==> src/rtl/harness_pkg.sv <==
// Shared types and spongent-88 default constants for the multi-CUT test harness.
package harness_pkg;

   typedef enum logic [2:0] {
      ST_IDLE,
      ST_RESET,
      ST_RUN,
      ST_DONE,
      ST_TOUT
   } harness_state_t;

   localparam int SPONGENT88_IN_WIDTH  = 64;
   localparam int SPONGENT88_OUT_WIDTH = 88;
   localparam int DEFAULT_CNT_WIDTH    = 32;
   localparam int DEFAULT_RST_CYCLES   = 4;
   localparam int DEFAULT_TIMEOUT      = 1048576;

   // Width able to hold values 0..n-1, never narrower than one bit.
   function automatic int sel_width(input int n);
      return (n > 1) ? $clog2(n) : 1;
   endfunction

endpackage

==> src/rtl/harness_out_mux.sv <==
// Registered NUM_CUTS:1 selector for the captured CUT output.
// Clear takes priority over capture so an aborted run leaves zero behind.
module harness_out_mux #(
   parameter int NUM_CUTS  = 4,
   parameter int OUT_WIDTH = 88,
   parameter int SEL_W     = 2
) (
   input  logic                          clk,
   input  logic                          rst,
   input  logic                          i_capture,
   input  logic                          i_clear,
   input  logic [SEL_W-1:0]              i_sel,
   input  logic [NUM_CUTS*OUT_WIDTH-1:0] i_data,
   output logic [OUT_WIDTH-1:0]          o_dout
);

   logic [OUT_WIDTH-1:0] w_slice;
   logic [OUT_WIDTH-1:0] r_dout;

   always_comb begin
      w_slice = '0;
      for (int k = 0; k < NUM_CUTS; k++) begin
         if (i_sel == SEL_W'(k)) begin
            w_slice = i_data[k*OUT_WIDTH +: OUT_WIDTH];
         end
      end
   end

   always_ff @(posedge clk or negedge rst) begin
      if (!rst) begin
         r_dout <= '0;
      end else if (i_clear) begin
         r_dout <= '0;
      end else if (i_capture) begin
         r_dout <= w_slice;
      end
   end

   assign o_dout = r_dout;

endmodule

==> src/rtl/cut_multi_harness.sv <==
// Selects one of NUM_CUTS circuits under test, sequences its reset, and
// measures cycles from reset release to its end flag, with timeout abort.
module cut_multi_harness
   import harness_pkg::*;
#(
   parameter int  NUM_CUTS   = 4,
   parameter int  IN_WIDTH   = SPONGENT88_IN_WIDTH,
   parameter int  OUT_WIDTH  = SPONGENT88_OUT_WIDTH,
   parameter int  CNT_WIDTH  = DEFAULT_CNT_WIDTH,
   parameter int  RST_CYCLES = DEFAULT_RST_CYCLES,
   parameter int  TIMEOUT    = DEFAULT_TIMEOUT,
   localparam int SEL_W      = sel_width(NUM_CUTS)
) (
   input  logic                          clk,
   input  logic                          rst,
   input  logic                          start,
   input  logic [SEL_W-1:0]              sel,
   input  logic [IN_WIDTH-1:0]           din,
   output logic                          busy,
   output logic                          done,
   output logic                          timeout,
   output logic                          err,
   output logic [CNT_WIDTH-1:0]          cycles,
   output logic [OUT_WIDTH-1:0]          dout,
   output logic [NUM_CUTS-1:0]           cut_rst,
   output logic [IN_WIDTH-1:0]           cut_din,
   input  logic [NUM_CUTS*OUT_WIDTH-1:0] cut_dout,
   input  logic [NUM_CUTS-1:0]           cut_end
);

   localparam int                   RCNT_W      = sel_width(RST_CYCLES);
   localparam logic [RCNT_W-1:0]    RCNT_INIT   = RCNT_W'(RST_CYCLES - 1);
   localparam logic [CNT_WIDTH-1:0] TIMEOUT_C   = CNT_WIDTH'(TIMEOUT);
   localparam logic [SEL_W:0]       NUM_CUTS_X  = (SEL_W + 1)'(NUM_CUTS);

   if (RST_CYCLES < 1) begin : g_badRstCycles
      $error("cut_multi_harness: RST_CYCLES must be at least 1");
   end
   if ((TIMEOUT < 1) || ((CNT_WIDTH < 31) && (TIMEOUT >= (1 << CNT_WIDTH)))) begin : g_badTimeout
      $error("cut_multi_harness: TIMEOUT must fit below 2**CNT_WIDTH");
   end

   harness_state_t         r_state;
   harness_state_t         w_next;
   logic [SEL_W-1:0]       r_sel;
   logic [IN_WIDTH-1:0]    r_cutDin;
   logic [RCNT_W-1:0]      r_rcnt;
   logic [CNT_WIDTH-1:0]   r_cnt;
   logic [CNT_WIDTH-1:0]   r_cycles;
   logic                   r_done;
   logic                   r_tout;
   logic                   r_err;
   logic [NUM_CUTS-1:0]    r_cutRst;

   logic [NUM_CUTS-1:0]    w_selOneHot;
   logic [CNT_WIDTH-1:0]   w_cntInc;
   logic                   w_selBad;
   logic                   w_endSel;
   logic                   w_accept;
   logic                   w_badStart;
   logic                   w_finish;
   logic                   w_abort;

   always_comb begin
      w_selOneHot = '0;
      for (int k = 0; k < NUM_CUTS; k++) begin
         if (r_sel == SEL_W'(k)) begin
            w_selOneHot[k] = 1'b1;
         end
      end
   end

   assign w_selBad = ({1'b0, sel} >= NUM_CUTS_X);
   assign w_endSel = |(cut_end & w_selOneHot);
   assign w_cntInc = r_cnt + 1'b1;

   always_ff @(posedge clk or negedge rst) begin
      if (!rst) begin
         r_state <= ST_IDLE;
      end else begin
         r_state <= w_next;
      end
   end

   // End flag wins over the timeout when both land on the same RUN cycle.
   always_comb begin
      w_next     = r_state;
      w_accept   = 1'b0;
      w_badStart = 1'b0;
      w_finish   = 1'b0;
      w_abort    = 1'b0;
      case (r_state)
         ST_IDLE, ST_DONE, ST_TOUT: begin
            if (start) begin
               if (w_selBad) begin
                  w_badStart = 1'b1;
               end else begin
                  w_accept = 1'b1;
                  w_next   = ST_RESET;
               end
            end
         end
         ST_RESET: begin
            if (r_rcnt == '0) begin
               w_next = ST_RUN;
            end
         end
         ST_RUN: begin
            if (w_endSel) begin
               w_finish = 1'b1;
               w_next   = ST_DONE;
            end else if (w_cntInc == TIMEOUT_C) begin
               w_abort = 1'b1;
               w_next  = ST_TOUT;
            end
         end
         default: begin
            w_next = ST_IDLE;
         end
      endcase
   end

   always_ff @(posedge clk or negedge rst) begin
      if (!rst) begin
         r_sel    <= '0;
         r_cutDin <= '0;
         r_rcnt   <= '0;
         r_cnt    <= '0;
         r_cycles <= '0;
         r_done   <= 1'b0;
         r_tout   <= 1'b0;
         r_err    <= 1'b0;
         r_cutRst <= '1;
      end else begin
         r_err <= w_badStart;
         if (w_accept) begin
            r_sel    <= sel;
            r_cutDin <= din;
            r_done   <= 1'b0;
            r_tout   <= 1'b0;
            r_rcnt   <= RCNT_INIT;
         end
         if (r_state == ST_RESET) begin
            if (r_rcnt == '0) begin
               r_cnt <= '0;
            end else begin
               r_rcnt <= r_rcnt - 1'b1;
            end
         end
         if ((r_state == ST_RUN) && !w_endSel) begin
            r_cnt <= w_cntInc;
         end
         if (w_finish) begin
            r_cycles <= w_cntInc;
            r_done   <= 1'b1;
         end
         if (w_abort) begin
            r_cycles <= TIMEOUT_C;
            r_tout   <= 1'b1;
         end
         // Only the selected CUT is released, and only while in RUN.
         r_cutRst <= (w_next == ST_RUN) ? ~w_selOneHot : '1;
      end
   end

   harness_out_mux #(
      .NUM_CUTS  (NUM_CUTS),
      .OUT_WIDTH (OUT_WIDTH),
      .SEL_W     (SEL_W)
   ) u_outMux (
      .clk       (clk),
      .rst       (rst),
      .i_capture (w_finish),
      .i_clear   (w_abort),
      .i_sel     (r_sel),
      .i_data    (cut_dout),
      .o_dout    (dout)
   );

   assign busy    = (r_state == ST_RESET) || (r_state == ST_RUN);
   assign done    = r_done;
   assign timeout = r_tout;
   assign err     = r_err;
   assign cycles  = r_cycles;
   assign cut_rst = r_cutRst;
   assign cut_din = r_cutDin;

endmodule

==> config.mk <==
export PLATFORM = asap7
export DESIGN_NAME = cut_multi_harness
export DESIGN_NICKNAME = d
export VERILOG_FILES = /design/src/rtl/harness_pkg.sv /design/src/rtl/harness_out_mux.sv /design/src/rtl/cut_multi_harness.sv
export SDC_FILE = /design/constraint.sdc
export NUM_CORES = 1
export LEC_CHECK = 0
export BUFFER_PORTS_ARGS = -buffer_cell BUFx2_ASAP7_75t_R
export CAP_MARGIN = 20
export CELL_PAD_IN_SITES_DETAIL_PLACEMENT = 1
export CELL_PAD_IN_SITES_GLOBAL_PLACEMENT = 1
export CORE_AREA = 1 1 26.4 26.6
export CORNER = WC
export DETAILED_ROUTE_END_ITERATION = 7
export DIE_AREA = 0 0 27.4 27.6
export GPL_TIMING_DRIVEN = 0
export PLACE_DENSITY = 0.86
export SLEW_MARGIN = 20
export SYNTH_ARGS = -nofsm -noshare
export SYNTH_HDL_FRONTEND = slang
export SYNTH_SLANG_ARGS = --single-unit
export TNS_END_PERCENT = 50
==> constraint.sdc <==
# times in ps, capacitances in fF
create_clock -name clk -period 700 [get_ports clk]
set_clock_uncertainty 15 [all_clocks]
set_input_delay 175 -clock clk [delete_from_list [all_inputs] [get_ports clk]]
set_output_delay 175 -clock clk [all_outputs]
set_load 5 [all_outputs]
# Word level (Yosys, flattened, before mapping)

Cells that the tools add are included.

Bits in registers: 229
Latch bits: 0
RAM bits: 0
Bits in read-only memories: 0
Bits of input ports: 425
Output and inout bits: 192
Memories: 0

Add/subtract/negate cells: 2
$mul: 0
Div/mod/pow operators: 0
Magnitude comparators: 0
Eq/ne operators: 9
Shift operators: 0
Muxes and demuxes: 34
Bitwise gates (word level): 2
Reductions and logical operators: 14

Operators by type and width:

| kind                                                  | count |
|---|---|
| two-way mux 88 bit                                    | 6 |
| two-way mux 32 bit                                    | 5 |
| adder 32 x 1 -> 32 bit, second input constant         | 1 |
| equality test 32 x 21 -> 1 bit, second input constant | 1 |
| two-way mux 1 bit                                     | 14 |
| two-way mux 3 bit                                     | 4 |
| nonzero test 2 bit                                    | 5 |
| equality test 3 x 2 -> 1 bit, second input constant   | 3 |
| case mux 3 bit (3 select lines)                       | 1 |
| two-way mux 2 bit                                     | 3 |
| bitwise AND 4 bit                                     | 1 |
| equality test 2 bit, second input constant            | 2 |
| logical NOT 2 bit                                     | 2 |
| two-way mux 4 bit                                     | 1 |
| inverter 4 bit                                        | 1 |
| OR reduction 4 bit                                    | 1 |
| equality test 3 x 1 -> 1 bit, second input constant   | 1 |
| equality test 3 bit, second input constant            | 1 |
| logical NOT 3 bit                                     | 1 |
| OR reduction 3 bit                                    | 1 |
| equality test 2 x 1 -> 1 bit, second input constant   | 1 |
| AND reduction 2 bit                                   | 1 |
| subtractor 2 x 1 -> 2 bit, second input constant      | 1 |
| logical AND 1 bit                                     | 1 |
| 2 further kinds                                       | 2 |

# Logic depth before layout (Yosys ltp)

Gate-level depths: netlist of run 1.

Depth after elaboration: 8
Gate-level depth with buffers: 13

# Modules after synthesis

From an unflattened synthesis of run 1, not the netlist that was laid out.

Cells, all modules: 1531
Area, all modules: 224.007 sq um

Modules (own cells, without submodules):

| module            | times used | cells an instance | area an instance (sq um) |
|---|---|---|---|
| harness_out_mux   | 1          | 785               | 117.354 |
| cut_multi_harness | 1          | 746               | 106.653 |

# Worst setup path before layout of run 1

No wires, ideal clock.

Path kind: register to register
Start point: register r_cnt[3]
End point: register r_cycles[0], in the netlist cycles[0]
Library setup time: 32.5 ps
Data arrival time: 644.7 ps
Required time: 652.5 ps
Path slack: 7.9 ps
Cell stages (with the launch flop): 13
Period minus slack after synthesis: 692.1 ps
Path through: DFFASRHQNx1 OR5x1 BUFx6f OR3x1 BUFx6f OR3x2 XNOR2x1 AND5x2 NAND3x2 BUFx12f BUFx12f OA211x2 BUFx6f

Longest elaborated chain between the ends: 6

Ends and longest elaborated chain:

| item                                                     | RTL line                 | RTL |
|---|---|---|
| start: declaration                                       | cut_multi_harness.sv:48  | `logic [CNT_WIDTH-1:0] r_cnt;` |
| start signal: assignment                                 | cut_multi_harness.sv:151 | `r_cnt <= w_cntInc;` |
| adder 32 x 1 -> 32 bit (*)                               | cut_multi_harness.sv:75  | `assign w_cntInc = r_cnt + 1'b1;` |
| equality test 32 x 21 -> 1 bit (*)                       | cut_multi_harness.sv:112 | `end else if (w_cntInc == TIMEOUT_C) begin` |
| two-way mux 1 bit (*)                                    | cut_multi_harness.sv:112 |  |
| two-way mux 1 bit (*)                                    | cut_multi_harness.sv:109 | `if (w_endSel) begin` |
| two-way mux 1 bit (*)                                    | cut_multi_harness.sv:92  | `case (r_state)` |
| two-way mux 32 bit or nonzero test 2 bit (tied branches) | --                       |  |
| end signal: assignment                                   | cut_multi_harness.sv:154 | `r_cycles <= w_cntInc;` |
| end: declaration                                         | cut_multi_harness.sv:49  | `logic [CNT_WIDTH-1:0] r_cycles;` |

Every way passes the cells marked *; elsewhere a longest branch is shown, timed or not.
A chain may end at the register's enable or synchronous reset.

# Worst setup path in the final report of run 1

Start point: register r_cnt[16]
End point: register u_outMux.r_dout[21], in the netlist u_outMux.o_dout[21]

Longest elaborated chain between the ends: 6

Ends and longest elaborated chain:

| item                                                     | RTL line                 | RTL |
|---|---|---|
| adder 32 x 1 -> 32 bit (*)                               | cut_multi_harness.sv:75  |  |
| equality test 32 x 21 -> 1 bit (*)                       | cut_multi_harness.sv:112 |  |
| two-way mux 1 bit (*)                                    | cut_multi_harness.sv:112 |  |
| two-way mux 1 bit (*)                                    | cut_multi_harness.sv:109 |  |
| two-way mux 1 bit (*)                                    | cut_multi_harness.sv:92  |  |
| two-way mux 88 bit or nonzero test 2 bit (tied branches) | --                       |  |
| end signal: assignment                                   | harness_out_mux.sv:35    | `r_dout <= w_slice;` |
| end: declaration                                         | harness_out_mux.sv:18    | `logic [OUT_WIDTH-1:0] r_dout;` |

Marks and branches as above.

==> qor.csv, run 1 <==
stage,metric,value,unit
worst_setup_path,Reg2Reg Setup Slack,-14,ps
worst_setup_path,endpoint class of the critical path,register,
worst_setup_path,Worst Setup Start Kind,register,
worst_setup_path,Slowest cell on crit path,DFFASRHQNx1,
yosys,ys async rst share,100.0,%
global_route,vias in the first global route,19765,
worst_setup_path,Top delay family on crit path,simple AND/OR/NAND/NOR gates,
route,DR vias/cell,7.031,
timing,fmax,1400,MHz
outcome,failing checks,setup timing,
yosys,sequential share of the synthesized area,37.74,%
power_and_ir_drop,pwr dens,7589,mW/mm2
timing,RSZ-0062 raised after global routing,yes,
outcome,status,finished with violations,
flow_run,max cap viols,0,
route,WL M3,3937,um
worst_setup_path,CP cell instances,OR4x1 -> OR3x1 -> OR3x1 -> XNOR2x2 -> AND5x2 -> NAND3x2 -> BUFx12f -> BUFx12f -> OA211x2 -> BUFx6f,
timing,final period utilization,102.0,%
clock_tree,Worst-Skew Late Latency,123,ps
timing,worst setup margin,-14.04,ps
power_and_ir_drop,Static Leak,3243,nW
min_path,HP Class,in -> async,
worst_setup_path,CP peak stage delay,127,ps
yosys,synthesized area,230.0,um2
floorplanning,core area,642.8,um2
timing,Final min period,714.0,ps
floorplanning,die height,27.60,um
floorplanning,I/O pins,617,
yosys,Ys Warns,1,
worst_setup_path,CP required,793,ps
timing,Setup TNS,-807.8,ps
cells_and_area,fraction of layout cells with a size suffix above 1,49.67,%
route,DRC Markers,0,
yosys,Yosys cell types,43,
placed_design,dpl hpwl,6592,um
floorplanning,Starting Density,35.79,%
timing,Slew headroom,52.14,%
floorplanning,standard-cell rows,94,
route,Initial DRC Count,458,
route,WL M2,2726,um
worst_setup_path,Worst Path Max Fanout,10,
clock_tree,CTS root buf,BUFx8,
yosys,Synth area leader,DFFASRHQNx1,
power_and_ir_drop,Max VDD drop,2390,uV
global_route,All-Layer GR Usage,12.66,%
timing,final setup fails,96,
route,M4 routed WL,1150,um
yosys,"top cells by area, synth","DFFASRHQNx1 (38%), OA211x2 (14%), INVx1 (7.4%)",
clock_tree,total CTS buffers,16,
timing,max-slew violations,0,
worst_setup_path,Crit path buffers/inverters,3,
yosys,top_reg_cell synth,DFFASRHQNx1,
placed_design,routability cong.,0.6432,
floorplanning,Die ar.,756.2,um2
clock_tree,CTS hold repair buffers,0,
placed_design,DP Area,293.9,um2
clock_tree,maximum root-to-sink buffer count,3,
route,WL final,8271,um
yosys,Yosys top cell area share,37.74,%
worst_setup_path,crit path kind,reg -> reg,
cells_and_area,final net count,3127,
timing,Worst-Margin Slew,153.2,ps
global_route,first-pass GRT wire length,11950,um
cells_and_area,Post-Layout Inst Area,303.0,um2
yosys,number of synthesized register bits,229,
worst_setup_path,Arrival @ worst endpoint,807,ps
yosys,syn_area_per_cell,0.1270,um2
clock_tree,CTS HTree Levels,1,
cells_and_area,Area Growth Syn to Fin,31.70,%
clock_tree,clock net sink count,229,
clock_tree,CTS tree,built,
placed_design,number of port buffers,615,
route,DR pass1 iterations,4,
route,Routed WL per cell,2.806,um
timing,Final Hold Vio Count,0,
cells_and_area,antenna cells,0,
route,Post-DRT Antenna Nets,0,
floorplanning,Chip Width,27.40,um
route,via count,20727,
clock_tree,Worst-path clk slew,25,ps
yosys,Mapped Cells,1811,
global_route,largest net degree at the start of global routing,54,
global_route,gr ovfl total,0,
-- synth_stat cells, types with 15 or more instances --
| master | count |
|---|---|
| OR4x1 | 17 |
| BUFx6f | 84 |
| NAND2x1 | 185 |
| AO21x1 | 100 |
| AO32x1 | 15 |
| AND2x2 | 97 |
| OAI21x1 | 119 |
| BUFx2 | 125 |
| OA21x2 | 23 |
| DFFASRHQNx1 | 229 |
| BUFx3 | 15 |
| INVx1 | 388 |
| OA211x2 | 268 |
| OR3x1 | 29 |
-- power breakdown --
group	internal (mW)	total (mW)	switching (mW)
Clock	0.142	0.263	0.120
Sequential	0.494	0.554	0.0591
Combinational	0.683	1.48	0.797
-- placed cells by master (no fill, tap or decap), types with 79 or more instances in the layout --
cell type,n
BUFx2,766
INVx1,387
OA211x2,268
DFFASRHQNx1,229
TIEHIx1,229
NAND2x1,185
OAI21x1,119
AO21x1,100
AND2x2,97
BUFx6f,79
-- final cells by class --
cell class	count	area [um2]
Buffer	225	24.39
Clock buffer	21	5.832
Clock inverter	7	0.9185
Fill cell	4564	339.8
Inverter	388	16.99
Multi-Input combinational cell	956	100.7
Sequential cell	229	86.81
Tap cell	236	6.882
Tie cell	230	10.06
Timing Repair Buffer	656	50.34
-- repair_timing --
| action | in CTS | in global routing |
|---|---|---|
| pin swaps | 18 | 16 |
| resized for setup | 14 | 6 |
| setup endpoints to repair | 125 | 125 |
| cloned | 2 | 1 |
| setup buffers | 30 | 3 |
-- metrics by stage --
step	setup WS (ps)	hold slack (ps)	cells	power [mW]	utilization, %
floorplan	7.859	77.19	2039	1.695	-
global placement	-457.8	84.20	2890	2.019	45.39
detailed placement	-53.45	83.40	2895	2.035	45.72
CTS	-18.05	65.03	2948	2.307	47.14
global route	-39.99	61.30	2948	2.368	47.13
finish	-14.04	68.86	2948	2.299	47.13
-- registers in the layout, summed over array words and instances (netlist names) --
| name | flops |
|---|---|
| u_outMux.o_dout | 88 |
| cut_din | 64 |
| cycles | 32 |
| r_cnt | 32 |
| cut_rst | 4 |
| r_state | 3 |
| r_rcnt | 2 |
| r_sel | 2 |
| done | 1 |
| timeout | 1 |
-- worst reg2reg max path, stage by stage, from the launching register on --
cell,delay (ps)
DFFASRHQNx1,127
OR4x1,89
OR3x1,71
OR3x1,68
XNOR2x2,61
AND5x2,74
NAND3x2,34
BUFx12f,44
BUFx12f,34
OA211x2,57
BUFx6f,28
-- cells by family after synthesis --
logic type                count (synthesis)  synth area share, %
and+or+nand+nor                         386                15.43
AOI/OAI and AO/OA                       554                27.13
DFF                                     229                37.74
xor gates and xnor gates                 16                1.128
buffers and inverters                   624                18.54
other                                     2              0.03803
-- layer usage --
metal	up-vias	share of wire [%]	track usage (%)
M7	-	0.11	0
M6	4	0	0
M5	6	5.4	3.786
M4	390	14	5.256
M3	1760	48	25.99
M2	11200	33	26.94
M1	7367	-	-
-- path summary, 6_finish.rpt --
path,depth (start not counted),end,start
setup reg to reg,10,u_outMux.o_dout[21],r_cnt[16]
setup / recovery,10,u_outMux.o_dout[21],r_cnt[16]
hold / removal,2,u_outMux.o_dout[71],rst
hold reg to reg,1,r_cnt[27],r_cnt[27]
min in group clk,1,r_cnt[27],r_cnt[27]
max in group asynchronous,4,cut_din[10],rst
Note: power is estimated with default switching activity, not from simulation.
==> run 2, diff against run 1 <==
Settings changed: CELL_PAD_IN_SITES_DETAIL_PLACEMENT 1 to unset, CELL_PAD_IN_SITES_GLOBAL_PLACEMENT 1 to unset, CTS_BUF_LIST set to BUFx8_ASAP7_75t_R, PLACE_DENSITY 0.86 to 0.7.
==> run 2 against run 1 <==
  * The run still ends with setup timing unresolved
  * Register-to-register slack improved by 8 ps
  * Cell count rose by 0.68%
  * Via count rose by 0.41%
  * Die area did not move
  * Power fell by 1.9%
  * Critical path type unchanged
  * Critical path depth did not move
  * Sequential share of layout area rose by 0.098 points
  * Cell area fell by 0.34%
  * Sequential cell count did not move
  * Largest power group unchanged
  * Clock power barely moved
  * Hold slack got worse by 31 ps
  * Fmax rose by 1.1%
==> qor.csv, run 2 (synthesis gave the netlist of run 1 again) <==
stage,metric,value,unit
timing,Final min period,706.2,ps
clock_tree,Worst-Skew Late Latency,124,ps
cells_and_area,fraction of layout cells with a size suffix above 1,49.52,%
route,DRC Markers,0,
flow_run,max cap viols,0,
floorplanning,Chip Width,27.40,um
route,via count,20811,
floorplanning,Starting Density,35.79,%
route,Routed WL per cell,2.626,um
cells_and_area,multi-input logic area,100.7,um2
timing,final period utilization,100.9,%
cells_and_area,number of flip-flops in the largest register,88,
floorplanning,core area,642.8,um2
power_and_ir_drop,Switching Share,42.29,%
worst_setup_path,crit path kind,reg -> reg,
floorplanning,die height,27.60,um
clock_tree,maximum root-to-sink buffer count,3,
route,Post-DRT Antenna Nets,0,
power_and_ir_drop,Logic pwr share,63.7,%
worst_setup_path,Worst Path Max Fanout,10,
cells_and_area,"commonest cells after routing, fill and taps aside","BUFx2 (774), INVx1 (398), OA211x2 (268)",
global_route,largest net degree at the start of global routing,57,
timing,RSZ-0062 raised after global routing,yes,
power_and_ir_drop,Int Power,1.298,mW
placed_design,number of port buffers,615,
clock_tree,total CTS buffers,31,
timing,max-slew violations,0,
worst_setup_path,Worst Setup Start Kind,register,
placed_design,dpl hpwl,6186,um
global_route,first-pass GRT wire length,11260,um
floorplanning,I/O pins,617,
timing,worst setup margin,-6.189,ps
route,Initial DRC Count,407,
cells_and_area,final net count,3133,
worst_setup_path,Arrival @ worst endpoint,783,ps
global_route,vias in the first global route,19105,
worst_setup_path,Setup crit start,r_cnt[17],
clock_tree,clock net sink count,229,
route,DR pass1 iterations,5,
clock_tree,Worst-path clk slew,22,ps
cells_and_area,antenna cells,0,
timing,Setup TNS,-156.8,ps
timing,Slew headroom,59.31,%
timing,final hold slack,37.75,ps
route,DR vias/cell,7.012,
floorplanning,standard-cell rows,94,
power_and_ir_drop,Static Leak,3204,nW
clock_tree,CTS HTree Levels,1,
min_path,HP Class,in -> async,
outcome,failing checks,setup timing,
power_and_ir_drop,Clk pwr share,11.8,%
clock_tree,CTS hold repair buffers,0,
power_and_ir_drop,pwr dens,7471,mW/mm2
global_route,gr ovfl total,0,
placed_design,routability cong.,0.6273,
cells_and_area,"commonest non-fill, non-tap cell in the layout",BUFx2,
cells_and_area,fin cells,2968,
cells_and_area,Area Growth Syn to Fin,31.25,%
power_and_ir_drop,Sw Pwr,954.1,uW
route,M4 routed WL,1039,um
outcome,status,finished with violations,
worst_setup_path,endpoint class of the critical path,register,
power_and_ir_drop,Max VDD drop,2069,uV
route,WL final,7794,um
global_route,All-Layer GR Usage,11.86,%
worst_setup_path,CP required,776,ps
timing,Worst-Margin Slew,130.2,ps
timing,Final Hold Vio Count,0,
placed_design,Placed Cells,2894,
timing,fmax,1416,MHz
placed_design,pre-CTS setup slack,-53.32,ps
timing,final setup fails,55,
cells_and_area,Storage cell area,86.81,um2
cells_and_area,Fill cells,3401,
worst_setup_path,worst r2r src,r_cnt[17],
clock_tree,CTS tree,built,
floorplanning,Die ar.,756.2,um2
route,WL M3,3673,um
route,WL M2,2655,um
clock_tree,CTS root buf,BUFx8,
power_and_ir_drop,Flop pwr share,24.5,%
## run 2: changes by cell type in the layout (fill, tap and decap cells not counted), moves of 3 or more
cell / delta
BUFx16f: -14
INVx2: +3
BUFx2: +8
INVx1: +11
BUFx8: +36
BUFx6f: -19
AO22x2: -3
AO22x1: +3
BUFx10: -4
## run 2: worst max-delay path, stage by stage, from the launching register on
cell	delay (ps)
DFFASRHQNx1	122
OR4x1	88
OR3x1	68
OR3x1	66
XNOR2x2	57
AND5x2	57
NAND3x2	44
BUFx12f	45
BUFx12f	33
OA211x2	42
BUFx6f	24
## run 2: final timing paths
kind                       depth (start not counted)                   to  slack (ps)
setup / recovery                                  10  u_outMux.o_dout[77]          -6
hold / removal                                     1          cut_din[51]          38
setup reg to reg                                  10  u_outMux.o_dout[77]          -6
hold reg to reg                                    2          cut_din[25]          87
max in group asynchronous                          3  u_outMux.o_dout[28]         445
min in group clk                                   2          cut_din[25]          87
## run 2: final cells by class
class                      instances  area share (%)
inverter                         388           5.621
buffer                           204           7.108
clock buffer                      39           2.260
tap                              236           2.279
multi-input combinational        956           33.35
timing repair buffer             668           16.97
tie                              230           3.332
clock inverter                    18          0.3235
sequential                       229           28.75
## run 2: power groups by stage
stage,Clock (mW),Sequential (mW),Combinational [mW]
after floorplan,0,0.554,1.14
after global placement,0,0.565,1.45
after detailed placement,0,0.563,1.46
after CTS,0.272,0.554,1.47
after global routing,0.283,0.559,1.49
final,0.266,0.552,1.44
## run 2: per-stage QoR
step           instance area [um2]  util (%)  power [mW]
2_1_floorplan                240.0         -       1.695
3_3_place_gp                 291.7     45.39       2.016
3_5_place_dp                 293.5     45.66       2.026
4_1_cts                      303.0     47.14       2.300
5_1_grt                      301.9     46.97       2.331
6_report                     301.9     46.97       2.256
## run 2: per-layer routing
metal  share of wire [%]  vias to the layer above  global-route usage, %
M6                 0.026                        0                      0
M5                   5.4                        2                  3.364
M2                    34                    11165                  26.30
M7                     0                        -                      0
M4                    13                      418                  4.186
M1                     -                     7392                      -
M3                    47                     1834                  24.17
## run 2: repair_timing
action,CTS,global route
gates cloned,4,2
setup buffers,20,23
setup endpoints to repair,121,118
pin swaps,15,30
resized for setup,14,7
